File: src/rtl/tetris_input_conditioner.sv
// Push-button front end for the Tetris controller: sync, debounce, optional auto-repeat
// (define AUTO_REPEAT_EN) and pending command registers held until the game tick consumes them.
module tetris_input_conditioner #(
  parameter bit          BTN_ACTIVE_LOW  = 1'b1,
  parameter int unsigned DEBOUNCE_CYCLES = 1000000,
  parameter int unsigned REPEAT_DELAY    = 15000000,
  parameter int unsigned REPEAT_RATE     = 5000000,
  parameter int unsigned CNT_W           = 32
) (
  input  logic       clk_50,
  input  logic       reset_n,
  input  logic       btn_down,
  input  logic       btn_rotate,
  input  logic       btn_left,
  input  logic       btn_right,
  input  logic       game_tick,
  output logic       cmd_down,
  output logic       cmd_rotate,
  output logic       cmd_left,
  output logic       cmd_right,
  output logic [3:0] btn_state
);

  // Bit order everywhere: {down, rotate, left, right}
  localparam logic [3:0]       Released = {4{BTN_ACTIVE_LOW}};
  localparam logic [CNT_W-1:0] DebLast  = CNT_W'(DEBOUNCE_CYCLES - 1);

  logic [3:0]       w_raw;
  logic [3:0]       w_sync;
  logic [3:0]       r_sync1;
  logic [3:0]       r_sync2;
  logic [3:0]       r_state;
  logic [3:0]       r_state_dly;
  logic [3:0]       r_press;
  logic [CNT_W-1:0] r_dcnt [4];
  logic [3:0]       w_press_ev;
  logic [3:0]       w_ev;
  logic [3:0]       w_cmd_base;
  logic [3:0]       w_cmd_d;
  logic [3:0]       r_cmd;

  assign w_raw  = {btn_down, btn_rotate, btn_left, btn_right};
  assign w_sync = BTN_ACTIVE_LOW ? ~r_sync2 : r_sync2;

  always_ff @(posedge clk_50 or negedge reset_n) begin
    if (!reset_n) begin
      r_sync1 <= Released;
      r_sync2 <= Released;
    end else begin
      r_sync1 <= w_raw;
      r_sync2 <= r_sync1;
    end
  end

  // Counter tracks consecutive cycles the synced level disagrees with the accepted one
  always_ff @(posedge clk_50 or negedge reset_n) begin
    if (!reset_n) begin
      r_state <= '0;
      for (int i = 0; i < 4; i++) begin
        r_dcnt[i] <= '0;
      end
    end else begin
      for (int i = 0; i < 4; i++) begin
        if (w_sync[i] == r_state[i]) begin
          r_dcnt[i] <= '0;
        end else if (r_dcnt[i] == DebLast) begin
          r_dcnt[i]  <= '0;
          r_state[i] <= ~r_state[i];
        end else begin
          r_dcnt[i] <= r_dcnt[i] + CNT_W'(1);
        end
      end
    end
  end

  always_ff @(posedge clk_50 or negedge reset_n) begin
    if (!reset_n) begin
      r_state_dly <= '0;
      r_press     <= '0;
    end else begin
      r_state_dly <= r_state;
      r_press     <= r_state & ~r_state_dly;
    end
  end

  assign w_press_ev = r_press & r_state;

`ifdef AUTO_REPEAT_EN
  localparam logic [CNT_W-1:0] DelayLast = CNT_W'(REPEAT_DELAY - 1);
  localparam logic [CNT_W-1:0] RateLast  = CNT_W'(REPEAT_RATE - 1);

  typedef enum logic [1:0] {StIdle, StDelay, StRepeat} rep_state_e;

  logic [2:0] w_rep_ev;

  for (genvar g = 0; g < 3; g++) begin : g_rep
    // Repeat slots 0,1,2 serve right, left, down
    localparam int unsigned Idx = (g == 2) ? 3 : g;

    rep_state_e       r_rst;
    logic [CNT_W-1:0] r_rcnt;

    always_ff @(posedge clk_50 or negedge reset_n) begin
      if (!reset_n) begin
        r_rst  <= StIdle;
        r_rcnt <= '0;
      end else if (!r_state[Idx]) begin
        r_rst  <= StIdle;
        r_rcnt <= '0;
      end else begin
        unique case (r_rst)
          StIdle: begin
            if (r_press[Idx]) begin
              r_rst  <= StDelay;
              r_rcnt <= '0;
            end
          end
          StDelay: begin
            if (r_rcnt == DelayLast) begin
              r_rst  <= StRepeat;
              r_rcnt <= '0;
            end else begin
              r_rcnt <= r_rcnt + CNT_W'(1);
            end
          end
          StRepeat: begin
            if (r_rcnt == RateLast) begin
              r_rcnt <= '0;
            end else begin
              r_rcnt <= r_rcnt + CNT_W'(1);
            end
          end
          default: begin
            r_rst  <= StIdle;
            r_rcnt <= '0;
          end
        endcase
      end
    end

    // Release wins over a terminal count: no event while the button reads released
    assign w_rep_ev[g] = r_state[Idx] &
                         (((r_rst == StIdle)   & r_press[Idx]) |
                          ((r_rst == StDelay)  & (r_rcnt == DelayLast)) |
                          ((r_rst == StRepeat) & (r_rcnt == RateLast)));
  end

  assign w_ev = {w_rep_ev[2], w_press_ev[2], w_rep_ev[1], w_rep_ev[0]};
`else
  logic w_unused_repeat_params;
  assign w_unused_repeat_params = ^{REPEAT_DELAY, REPEAT_RATE};
  assign w_ev = w_press_ev;
`endif

  // A tick consumes the current commands but keeps events landing in the same cycle
  always_comb begin
    w_cmd_base = game_tick ? 4'b0000 : r_cmd;
    w_cmd_d[3] = w_cmd_base[3] | w_ev[3];
    w_cmd_d[2] = w_cmd_base[2] | w_ev[2];
    w_cmd_d[1] = (w_cmd_base[1] | w_ev[1]) & ~w_ev[0];
    w_cmd_d[0] = (w_cmd_base[0] | w_ev[0]) & ~w_ev[1];
  end

  always_ff @(posedge clk_50 or negedge reset_n) begin
    if (!reset_n) begin
      r_cmd <= '0;
    end else begin
      r_cmd <= w_cmd_d;
    end
  end

  assign cmd_down   = r_cmd[3];
  assign cmd_rotate = r_cmd[2];
  assign cmd_left   = r_cmd[1];
  assign cmd_right  = r_cmd[0];
  assign btn_state  = r_state;

endmodule

File: config.mk
export PLATFORM = asap7
export DESIGN_NAME = tetris_input_conditioner
export DESIGN_NICKNAME = d
export VERILOG_FILES = /design/src/rtl/tetris_input_conditioner.sv
export SDC_FILE = /design/constraint.sdc
export NUM_CORES = 1
export LEC_CHECK = 0
export BUFFER_PORTS_ARGS = -buffer_cell BUFx2_ASAP7_75t_R
export CORE_AREA = 1.2 1.2 19.9 24.8
export CORNER = TC
export CTS_CLUSTER_SIZE = 28
export DETAILED_ROUTE_END_ITERATION = 6
export DIE_AREA = 0 0 21.1 26
export PLACE_DENSITY_LB_ADDON = 0.15
export SLEW_MARGIN = 20
export SYNTH_ARGS = -nofsm -noshare
export SYNTH_HDL_FRONTEND = slang
export SYNTH_SLANG_ARGS = --single-unit
File: constraint.sdc
# times in ps, capacitances in fF
create_clock -name clk_50 -period 1020 [get_ports clk_50]
set_clock_uncertainty 10 [all_clocks]
set_input_delay 153 -clock clk_50 [delete_from_list [all_inputs] [get_ports clk_50]]
set_output_delay 153 -clock clk_50 [all_outputs]
set_load 1 [all_outputs]
After elaboration in Yosys (flattened, before gate mapping)
Index checks and enable logic that the tools add are counted.
W data, S select, Z words.
{"block": "word_totals", "regBits": 152, "inputBits": 7, "out_inout_bits": 8, "elab_cells": 58}
{"block": "op_classes", "addsub": 4, "n_eq_ne": 8, "muxes": 9, "n_bitwise": 20, "n_reduce_logical": 4}
{"op": "$mux W32", "n": 8}
{"op": "$add A32 B1 Y32 const B", "n": 4}
{"op": "$eq A32 B20 Y1 const B", "n": 4}
{"op": "$not A1 Y1", "n": 10}
{"op": "$and A4 B4 Y4", "n": 2}
{"op": "$not A4 Y4", "n": 2}
{"op": "$reduce_and A2 Y1", "n": 4}
{"op": "$eq A1 B1 Y1", "n": 4}
{"op": "$mux W4", "n": 1}
{"op": "$or A1 B1 Y1", "n": 4}
{"op": "$and A1 B1 Y1", "n": 2}

Logic depth before layout (Yosys ltp)
Gate-level depths: netlist (run 1).
{"block": "logic_depth", "depth_word": 4, "mapped_depth": 8, "mapped_depth_nobuf": 5}

Worst setup path after synthesis (run 1)
No wires, ideal clock.
{"block": "synth_timing", "path_type": "reg-to-reg", "startpoint": "register r_dcnt[0] in the netlist's numbering", "endpoint": "register r_dcnt[25] in the netlist's numbering", "setup_time_ps": 24.8, "arrival_ps": 310.7, "slack_ps": 674.5, "path_stages_with_launch": 8, "cell_sequence": "DFFASRHQNx1 OR5x1 BUFx6f OR4x1 BUFx6f OR3x1 OR5x1 AOI21x1"}
{"block": "synth_between", "elab_chain_cells": 3, "elab_cells_between_ends": 4}
{"item": "from (decl)", "line": "35", "rtl": "logic [CNT_W-1:0] r_dcnt [4];"}
{"item": "from (signal, indexed assignment)", "line": "70", "rtl": "r_dcnt[i] <= r_dcnt[i] + CNT_W'(1);"}
{"item": "$add A32 B1 Y32 / $eq A32 B20 Y1 (equally long branches)", "line": "70, 66"}
{"item": "$mux W32 (*)", "line": "66", "rtl": "end else if (r_dcnt[i] == DebLast) begin"}
{"item": "$mux W32 (*)", "line": "64", "rtl": "if (w_sync[i] == r_state[i]) begin"}
Mark *: on every way between the ends. The rest lies on a longest branch, timed or not.
A chain may end at the register's enable or synchronous reset.

Final worst setup path (run 1)
{"block": "layout_timing", "startpoint": "register r_state[0] (netlist: btn_state[0])", "endpoint": "output btn_state[0]"}
{"item": "from (decl)", "line": "32", "rtl": "logic [3:0] r_state;"}
{"item": "from (signal, indexed assignment)", "line": "68", "rtl": "r_state[i] <= ~r_state[i];"}
{"item": "to (decl)", "line": "21", "rtl": "output logic [3:0] btn_state"}
No word-level cell between the ends.

==> results of run 1 <==
[flip-flops by register name, summed over array words and instances (netlist names)]
signal	flops
btn_state	4
r_press	4
r_dcnt	128
r_sync2	4
r_cmd	4
r_state_dly	4
r_sync1	4
[through the flow]
step	hold slack [ps]	cell area, sq um
global route	37.6	127
floorplan	36.6	115
finish	36.7	127
CTS	36.7	127
global placement	37.1	119
detailed placement	37.1	119
[power by group through the flow]
stage	clock (W)	sequential (W)	combinational, W
2_1_floorplan	0	0.000105	0.0000104
3_3_place_gp	0	0.000105	0.0000153
3_5_place_dp	0	0.000105	0.0000153
4_1_cts	0.000212	0.000103	0.0000153
5_1_grt	0.000219	0.000103	0.0000171
6_report	0.000208	0.000103	0.0000157
[kinds of logic after synthesis]
logic type      after synthesis
buf+inv                      51
xor+xnor                     27
compound gates               79
simple gates                361
flops                       152
other cells                   1
[final cells by class]
class | count | area, sq um | area share (%)
inverter | 31 | 1.36 | 1.07
timing repair buffer | 16 | 1.63 | 1.28
clock buffer | 18 | 5.38 | 4.23
tie | 152 | 6.65 | 5.22
tap | 172 | 5.02 | 3.94
sequential | 152 | 57.6 | 45.3
multi-input combinational | 467 | 47.4 | 37.3
clock inverter | 14 | 2.23 | 1.75
[worst paths after layout]
check / startpoint / end / slack (ps) / depth (start not counted)
setup reg to reg: r_dcnt[0] / r_dcnt[25] / 645 / 5
hold / removal: r_sync1[2] / r_sync2[2] / 37 / 1
min in group asynchronous: reset_n / r_dcnt[117] / 76 / 1
hold reg to reg: r_sync1[2] / r_sync2[2] / 37 / 1
setup / recovery: btn_state[0] / btn_state[0] / 633 / 2
max in group asynchronous: reset_n / r_sync1[3] / 766 / 2
[per-layer routing]
metal	track usage, %	vias to the layer above
M6	0	0
M7	0	-
M2	10.2	4087
M5	1.50	0
M1	-	2601
M3	10.1	124
M4	1.24	32
[Yosys cell counts, types with 8 or more instances]
| cell type | number |
|---|---|
| OAI21x1 | 38 |
| AOI21x1 | 14 |
| DFFASRHQNx1 | 152 |
| NOR2x1 | 8 |
| NAND2x1 | 64 |
| AND2x2 | 29 |
| OR4x1 | 58 |
| XNOR2x2 | 8 |
| OR5x1 | 19 |
| INVx1 | 31 |
| BUFx2 | 15 |
| XOR2x2 | 19 |
| OR3x1 | 46 |
| AND4x1 | 13 |
| OA211x2 | 13 |
| AND3x1 | 76 |
| OR2x2 | 32 |
[worst reg2reg max path: cells and delay by family, from the launching register on]
family	cells	stage delay [ps]
flops	1	75
compound gates	1	15
simple gates	4	255
==> flow_metrics.env, run 1 <==
export IMPL_cts_htree_levels=4
export IMPL_setup_tns_ps=0
export IMPL_period_needed_ps=387
export IMPL_num_antenna_cells=0
export IMPL_num_io_pins=15
export IMPL_synth_seq_cells=152
export IMPL_synth_area_sq_um=108
export IMPL_final_cell_mix="DFFASRHQNx1 (152), TIEHIx1 (152), AND3x1 (76), NAND2x1 (64), OR4x1 (58)"
export IMPL_cpPeakStageDelay_ps=78
export IMPL_nets=844
export IMPL_async_flop_share_pct=100
export IMPL_synth_compound_area_share_pct=8.71
export IMPL_synth_cell_types=31
export IMPL_max_clock_freq_mhz=2590
export IMPL_crit_type="reg -> out"
export IMPL_combPwrFrac_pct=4.8
export IMPL_path_max_fanout=5
export IMPL_start_util_pct=25.0
export IMPL_synth_comb_area_leader="simple AND/OR/NAND/NOR gates"
export IMPL_synthTopCellsByArea="DFFASRHQNx1 (53%), AND3x1 (6.2%), OR4x1 (5.5%)"
export IMPL_core_sq_um=433
export IMPL_slew_violations=0
export IMPL_switchingPower_w=0.000101
export IMPL_maxCapViolCount=0
export IMPL_place_detailed_hpwl_um=1420
export IMPL_drtPass1Iterations=4
export IMPL_post_synth_and_or_nand_nor_area_fraction_pct=31.2
export IMPL_wl_m2_um=872
export IMPL_yosysSeqAreaShare_pct=53.3
export IMPL_slew_limit_headroom_pct=51.7
export IMPL_drc=0
export IMPL_via_count=6844
export IMPL_dp_cells=989
export IMPL_worst_pin_slew_ps=155
export IMPL_yosys_most_used_dff="DFFASRHQNx1"
export IMPL_rows=86
export IMPL_power_leakage_nw=85.1
export IMPL_setup_viol=0
export IMPL_internal_power_w=0.000225
export IMPL_synth_xor_area_share_pct=4.01
export IMPL_wl_per_cell_um=2.04
export IMPL_ys_warnings_count=1
export IMPL_clockRootBuffer="BUFx8"
export IMPL_power_share_clock_pct=63.7
export IMPL_wl_m3_um=1100
export IMPL_die_area_sq_um=549
export IMPL_vdd_ir_drop_worst_uv=1370
export IMPL_cts_setup_buffers=0
export IMPL_die_w_um=21.1
export IMPL_grt_pass1_vias=6464
export IMPL_syn_avg_cell_area_sq_um=0.161
export IMPL_crit_required_ps=857
export IMPL_die_y_um=26
export IMPL_crit_slowest_cell="DFFASRHQNx1"
export IMPL_crit_arrival_ps=224
export IMPL_stdcell_count=1022
export IMPL_end_kind="output pin"
export IMPL_powerDensity_nw_per_um2=2560
export IMPL_numPortBuffers=14
export IMPL_synth_top_cell_by_area="DFFASRHQNx1"
export IMPL_crit_chain="INVx1 -> BUFx2"
export IMPL_grtUsageTotal_pct=4.75
export IMPL_startpoint_type="flip-flop"
export IMPL_grt_max_degree=79
export IMPL_areaGrowthSynthToFinish_pct=17.8
export IMPL_dp_slack_ps=645
export IMPL_drt_iter0_drc=112
export IMPL_fin_util_pct=29.4
export IMPL_clk_latency_ps=81
export IMPL_hold_class="reg -> reg"
export IMPL_wl_m4_um=73
export IMPL_critPathTopFamily="flip-flops"
export IMPL_power_total_w=0.000326
export IMPL_synth_fa_ha_area_share_pct=0
export IMPL_viasPerCell=6.70
export IMPL_fin_crit_sh_pct=37.9
export IMPL_n_fill_cell=1997
export IMPL_rsz0062_at_grt="false"
export IMPL_grt_first_pass_wirelength_um=3360
export IMPL_outcome="finished clean"
export IMPL_cts_tree="done"
export IMPL_cts_hold_buf=0
export IMPL_drt_wl_total_um=2090
export IMPL_netlist_instances=671
export IMPL_synth_top_area_share_pct=53.3
export IMPL_hold_viol=0
export IMPL_path_clk_slew_ps=15
export IMPL_highest_layer="M5"
export IMPL_cts_buffers=17
export IMPL_seq_power_share_pct=31.5
export IMPL_cts_resized=0
export IMPL_grt_overflow=0
export IMPL_p_sw_share_pct=31.1
export IMPL_postRouteAntennaNets=0
export IMPL_clock_path_buffers=2
export IMPL_drive_gt1_share_pct=19.2
export IMPL_numClockSinks=152
export IMPL_cp_num_buf_inv=2
export IMPL_finalWorstSetupSlack_ps=633
export IMPL_gp_congestion=0.521
Power figures use the tool's default switching activity.
==> run 2, diff against run 1 <==
ABC_AREA = 1   (was not set)
CORE_AREA = 1.2 1.2 22.7 28.2   (was 1.2 1.2 19.9 24.8)
DIE_AREA = 0 0 23.9 29.4   (was 0 0 21.1 26)
clock period = 351 ps   (was 1020 ps; I/O delays follow)
==> flow_metrics.env, run 2 <==
export IMPL_crit_required_ps=396
export IMPL_hold_class="in -> reg"
export IMPL_fin_util_pct=28.5
export IMPL_drtPass1Iterations=3
export IMPL_slew_violations=0
export IMPL_rsz0062_at_grt="false"
export IMPL_netlist_instances=1053
export IMPL_core_sq_um=573
export IMPL_internal_power_w=0.000659
export IMPL_areaGrowthSynthToFinish_pct=14.8
export IMPL_p_sw_share_pct=31.1
export IMPL_numClockSinks=152
export IMPL_r2r_slack_ps=49
export IMPL_ys_warnings_count=1
export IMPL_fin_crit_sh_pct=85.9
export IMPL_crit_type="reg -> reg"
export IMPL_powerDensity_nw_per_um2=5870
export IMPL_max_flop_register="r_dcnt"
export IMPL_end_kind="flip-flop"
export IMPL_grt_overflow=0
export IMPL_holdPathStages=3
export IMPL_yosysMostFrequentCell="NOR2x1"
export IMPL_final_common_cell="NOR2x1"
export IMPL_postRouteAntennaNets=0
export IMPL_drt_iter0_drc=118
export IMPL_grt_max_degree=38
export IMPL_clk_latency_ps=81
export IMPL_cts_htree_levels=4
export IMPL_outcome="finished clean"
export IMPL_rows=99
export IMPL_grt_first_pass_wirelength_um=4600
export IMPL_synth_area_sq_um=142
export IMPL_maxCapViolCount=0
export IMPL_nets=1255
export IMPL_yosys_top_cells_count="NOR2x1 (218), NAND2x1 (188), DFFASRHQNx1 (152)"
export IMPL_power_share_clock_pct=62.7
export IMPL_combPwrFrac_pct=6.1
export IMPL_cts_resized=0
export IMPL_rr_startpoint="r_dcnt[32]"
export IMPL_grt_pass1_vias=8466
export IMPL_seq_power_share_pct=31.2
export IMPL_via_count=8791
export IMPL_die_w_um=23.9
export IMPL_path_clk_slew_ps=14
export IMPL_vdd_ir_drop_worst_uv=3260
export IMPL_crit_arrival_ps=347
export IMPL_drive_gt1_share_pct=16.1
export IMPL_synth_top_area_share_pct=40.6
export IMPL_worstHoldStart="game_tick"
export IMPL_synth_seq_cells=152
export IMPL_worst_pin_slew_ps=120
export IMPL_viasPerCell=6.03
export IMPL_die_y_um=29.4
export IMPL_hold_viol=0
export IMPL_die_area_sq_um=703
export IMPL_wl_per_cell_um=2.01
export IMPL_ff2ff_path_depth=7
export IMPL_synthTopCellsByArea="DFFASRHQNx1 (41%), NOR2x1 (13%), NAND2x1 (12%)"
export IMPL_synth_cell_types=31
export IMPL_drt_wl_total_um=2930
export IMPL_start_util_pct=24.8
export IMPL_period_needed_ps=302
export IMPL_min_to="r_cmd[3]"
export IMPL_yosys_most_used_dff="DFFASRHQNx1"
export IMPL_cts_setup_buffers=0
export IMPL_cts_buffers=17
export IMPL_clock_path_buffers=2
export IMPL_largest_register_ffs=128
export IMPL_num_antenna_cells=0
export IMPL_syn_avg_cell_area_sq_um=0.135
export IMPL_num_io_pins=15
export IMPL_power_leakage_nw=105
export IMPL_switchingPower_w=0.000297
export IMPL_setup_viol=0
export IMPL_cts_hold_buf=16
export IMPL_clockRootBuffer="BUFx8"
export IMPL_synth_top_cell_by_area="DFFASRHQNx1"
export IMPL_async_flop_share_pct=100
export IMPL_grtUsageTotal_pct=5.28
export IMPL_yosysSeqAreaShare_pct=40.6
export IMPL_path_max_fanout=8
export IMPL_max_clock_freq_mhz=3320
export IMPL_drc=0
export IMPL_place_detailed_hpwl_um=2230
export IMPL_final_cell_mix="NOR2x1 (218), NAND2x1 (188), DFFASRHQNx1 (152), TIEHIx1 (152), INVx1 (114)"
export IMPL_startpoint_type="flip-flop"
export IMPL_gp_congestion=0.554
export IMPL_numPortBuffers=14
export IMPL_slew_limit_headroom_pct=62.4
export IMPL_reg2reg_to="r_dcnt[63]"
export IMPL_cts_tree="done"
export IMPL_setup_tns_ps=0
[run 2: cell types whose count changed after synthesis, sizes merged, moves of 26 or more]
cell   change
AND3      -46
AOI21     +33
INV       +85
NAND2    +139
NAND3     +28
NOR2     +223
OR3       -26
OR4       -59
[run 2: power by group through the flow]
stage               clock [W]  sequential [W]  combinational [W]
finish               0.000600        0.000298          0.0000582
global route         0.000634        0.000298          0.0000633
CTS                  0.000618        0.000298          0.0000589
detailed placement          0        0.000305          0.0000559
global placement            0        0.000305          0.0000557
floorplan                   0        0.000304          0.0000362
[run 2: final cells by class]
| type | count | area [sq um] |
|---|---|---|
| clock buffers | 18 | 5.51 |
| clock inverters | 14 | 1.40 |
| fillers | 2753 | 410 |
| inverters | 116 | 5.10 |
| multi-input cells | 765 | 77.4 |
| flip-flops and latches | 152 | 57.6 |
| well taps | 198 | 5.77 |
| tie cells | 152 | 6.65 |
| repair buffers | 44 | 3.56 |
[run 2: cell families (layout without fill, tap and decap cells)]
| logic type | after synthesis | after routing | synth area share, % |
|---|---|---|---|
| AND/OR/NAND/NOR | 592 | 592 | 40.2 |
| AO/OA/AOI/OAI | 151 | 151 | 11.8 |
| buffers and inverters | 135 | 192 | 4.89 |
| other | 1 | 152 | 0.0308 |
| XOR/XNOR | 22 | 22 | 2.48 |
| flip-flops | 152 | 152 | 40.6 |
[run 2: stage by stage]
step	cells	cell area, sq um	power, W	setup slack, ps	hold slack (ps)
floorplan	1204	149	0.000341	75.7	16.0
finish	1459	163	0.000957	49.4	2.53
detailed placement	1411	155	0.000361	50.5	37.4
global route	1459	163	0.000995	37.4	0.240
global placement	1411	155	0.000361	55.1	37.0
CTS	1459	163	0.000975	51.1	0.471
[run 2: worst max-delay path, cell delays in order, from the launching register on]
cell and delay (ps):
DFFASRHQNx1 85, NOR2x2 27, NAND2x2 19, NOR2x2 31, NAND2x2 24, BUFx3 32, OR3x1 32, AOI21x1 12
[run 2: metal layers]
layer	up-vias	part of all wire [%]	global-route usage (%)	wire length [um]
M1	3548	-	-	-
M2	5105	41	11.3	1190
M3	112	55	11.7	1630
M4	26	2.1	0.951	62
M5	0	1.8	1.52	54
M6	0	0	0	0
M7	-	0	0	0
[run 2: worst max-delay path by stage]
stage               cells past startpoint  slack (ps)       start          to
floorplan                               6          76   r_dcnt[0]  r_dcnt[19]
global placement                        7          55  r_dcnt[32]  r_dcnt[60]
detailed placement                      7          51  r_dcnt[32]  r_dcnt[60]
CTS                                     7          51  r_dcnt[32]  r_dcnt[63]
global route                            7          37  r_dcnt[32]  r_dcnt[59]
finish                                  7          49  r_dcnt[32]  r_dcnt[63]
==> run 3, diff against run 2 <==
ABC_AREA = not set   (was 1)
CORE_AREA = 1.2 1.2 19.9 24.8   (was 1.2 1.2 22.7 28.2)
DIE_AREA = 0 0 21.1 26   (was 0 0 23.9 29.4)
==> flow_metrics.env, run 3 (synthesized netlist as in run 1, its figures left out) <==
export IMPL_dp_slack_ps=22.7
export IMPL_slew_limit_headroom_pct=66.7
export IMPL_setup_viol=0
export IMPL_largest_register_ffs=128
export IMPL_rsz0062_at_grt="false"
export IMPL_wl_m4_um=86
export IMPL_nets=903
export IMPL_critPathTopFamily="simple AND/OR/NAND/NOR gates"
export IMPL_gp_congestion=0.518
export IMPL_max_clock_freq_mhz=3030
export IMPL_clk_latency_ps=80
export IMPL_path_clk_slew_ps=13
export IMPL_numPortBuffers=14
export IMPL_cts_hold_buf=17
export IMPL_max_flop_register="r_dcnt"
export IMPL_wl_m2_um=917
export IMPL_grtUsageTotal_pct=4.95
export IMPL_drive_gt1_share_pct=24.4
export IMPL_die_w_um=21.1
export IMPL_die_y_um=26
export IMPL_seqCellArea_sq_um=57.6
export IMPL_numClockSinks=152
export IMPL_powerDensity_nw_per_um2=7370
export IMPL_areaGrowthSynthToFinish_pct=21.6
export IMPL_n_fill_cell=2024
export IMPL_cpPeakStageDelay_ps=74
export IMPL_drt_iter0_drc=149
export IMPL_outcome="finished clean"
export IMPL_hold_class="in -> async"
export IMPL_place_detailed_hpwl_um=1530
export IMPL_viasPerCell=6.69
export IMPL_num_antenna_cells=0
export IMPL_grt_max_degree=58
export IMPL_startpoint_type="flip-flop"
export IMPL_crit_type="reg -> reg"
export IMPL_maxCapViolCount=0
export IMPL_crit_arrival_ps=378
export IMPL_dp_cells=1032
export IMPL_cts_resized=0
export IMPL_crit_required_ps=399
export IMPL_wl_per_cell_um=2.03
export IMPL_grt_first_pass_wirelength_um=3500
export IMPL_crit_chain="OR5x1 -> BUFx3 -> OR5x1 -> OR3x1 -> NAND2x1 -> AND3x1"
export IMPL_core_sq_um=433
export IMPL_fin_util_pct=30.4
export IMPL_cts_setup_buffers=0
export IMPL_postRouteAntennaNets=0
export IMPL_rows=86
export IMPL_path_common_cell="OR5x1"
export IMPL_slew_violations=0
export IMPL_grt_pass1_vias=6585
export IMPL_end_kind="flip-flop"
export IMPL_cts_tree="done"
export IMPL_clock_path_buffers=2
export IMPL_period_needed_ps=330
export IMPL_power_total_w=0.000969
export IMPL_clockRootBuffer="BUFx8"
export IMPL_crit_slowest_cell="DFFASRHQNx1"
export IMPL_final_cell_mix="DFFASRHQNx1 (152), TIEHIx1 (152), AND3x1 (76), NAND2x1 (64), OR4x1 (58)"
export IMPL_die_area_sq_um=549
export IMPL_cts_htree_levels=4
export IMPL_wl_m3_um=1150
export IMPL_setup_tns_ps=0
export IMPL_drtPass1Iterations=4
export IMPL_fin_crit_sh_pct=94.0
export IMPL_vdd_ir_drop_worst_uv=4920
export IMPL_stdcell_count=1081
export IMPL_multiInputGateArea_sq_um=47.4
export IMPL_cp_num_buf_inv=1
export IMPL_via_count=7234
export IMPL_grt_overflow=0
export IMPL_num_io_pins=15
export IMPL_power_leakage_nw=94.0
export IMPL_drt_wl_total_um=2190
export IMPL_start_util_pct=25.0
export IMPL_hold_viol=0
export IMPL_path_max_fanout=5
export IMPL_drc=0
export IMPL_cts_buffers=17
export IMPL_finalWorstSetupSlack_ps=21.0
export IMPL_worst_pin_slew_ps=107
-- run 3: cell count changes in the layout (fill, tap and decap cells not counted), sizes merged, moves of 36 or more --
cell | previous run | this run
INV | 129 | 40
AND3 | 33 | 79
OR4 | 2 | 61
NAND2 | 203 | 64
NOR2 | 231 | 8
BUF | 62 | 98
-- run 3: worst paths after layout --
kind	startpoint	endpoint	slack [ps]	cells after the start
max reg2reg	r_dcnt[64]	r_dcnt[75]	21	6
min	reset_n	r_dcnt[34]	9	3
min in group clk_50	btn_down	r_sync1[3]	15	4
min reg2reg	r_sync1[0]	r_sync2[0]	32	1
max	r_dcnt[64]	r_dcnt[75]	21	6
max in group asynchronous	reset_n	r_sync2[1]	226	4
-- run 3: routing by layer --
metal | share of wire, % | vias to the layer above | track usage (%)
M7 | 0 | - | 0
M6 | 0 | 0 | 0
M5 | 1.8 | 0 | 1.42
M4 | 3.9 | 27 | 1.26
M3 | 52 | 193 | 10.2
M2 | 42 | 4295 | 11.2
M1 | - | 2719 | -
-- run 3: area by class of cell --
| type | instances | area share (%) |
|---|---|---|
| Clock buffer | 23 | 4.75 |
| Sequential cell | 152 | 43.8 |
| Tap cell | 172 | 3.82 |
| Tie cell | 152 | 5.06 |
| Timing Repair Buffer | 75 | 4.85 |
| Clock inverter | 9 | 0.577 |
| Multi-Input combinational cell | 467 | 36.1 |
| Inverter | 31 | 1.03 |
-- run 3: tightest hold or removal path, delay by kind of cell --
family / cells / cell delay [ps]
buf+inv: 3 / 69
-- run 3: report_power, final --
part / switching, W / leakage (nW) / internal, W
clock network: 0.000235 / 10.6 / 0.000383
registers: 0.00000373 / 21.8 / 0.000294
logic: 0.0000370 / 61.6 / 0.0000171
-- run 3: through the flow --
step / hold WS [ps] / cell area (sq um)
floorplan: 16.0 / 115
global placement: 36.9 / 123
detailed placement: 37.0 / 123
global route: 8.79 / 131
CTS: 6.64 / 131
finish: 8.99 / 131
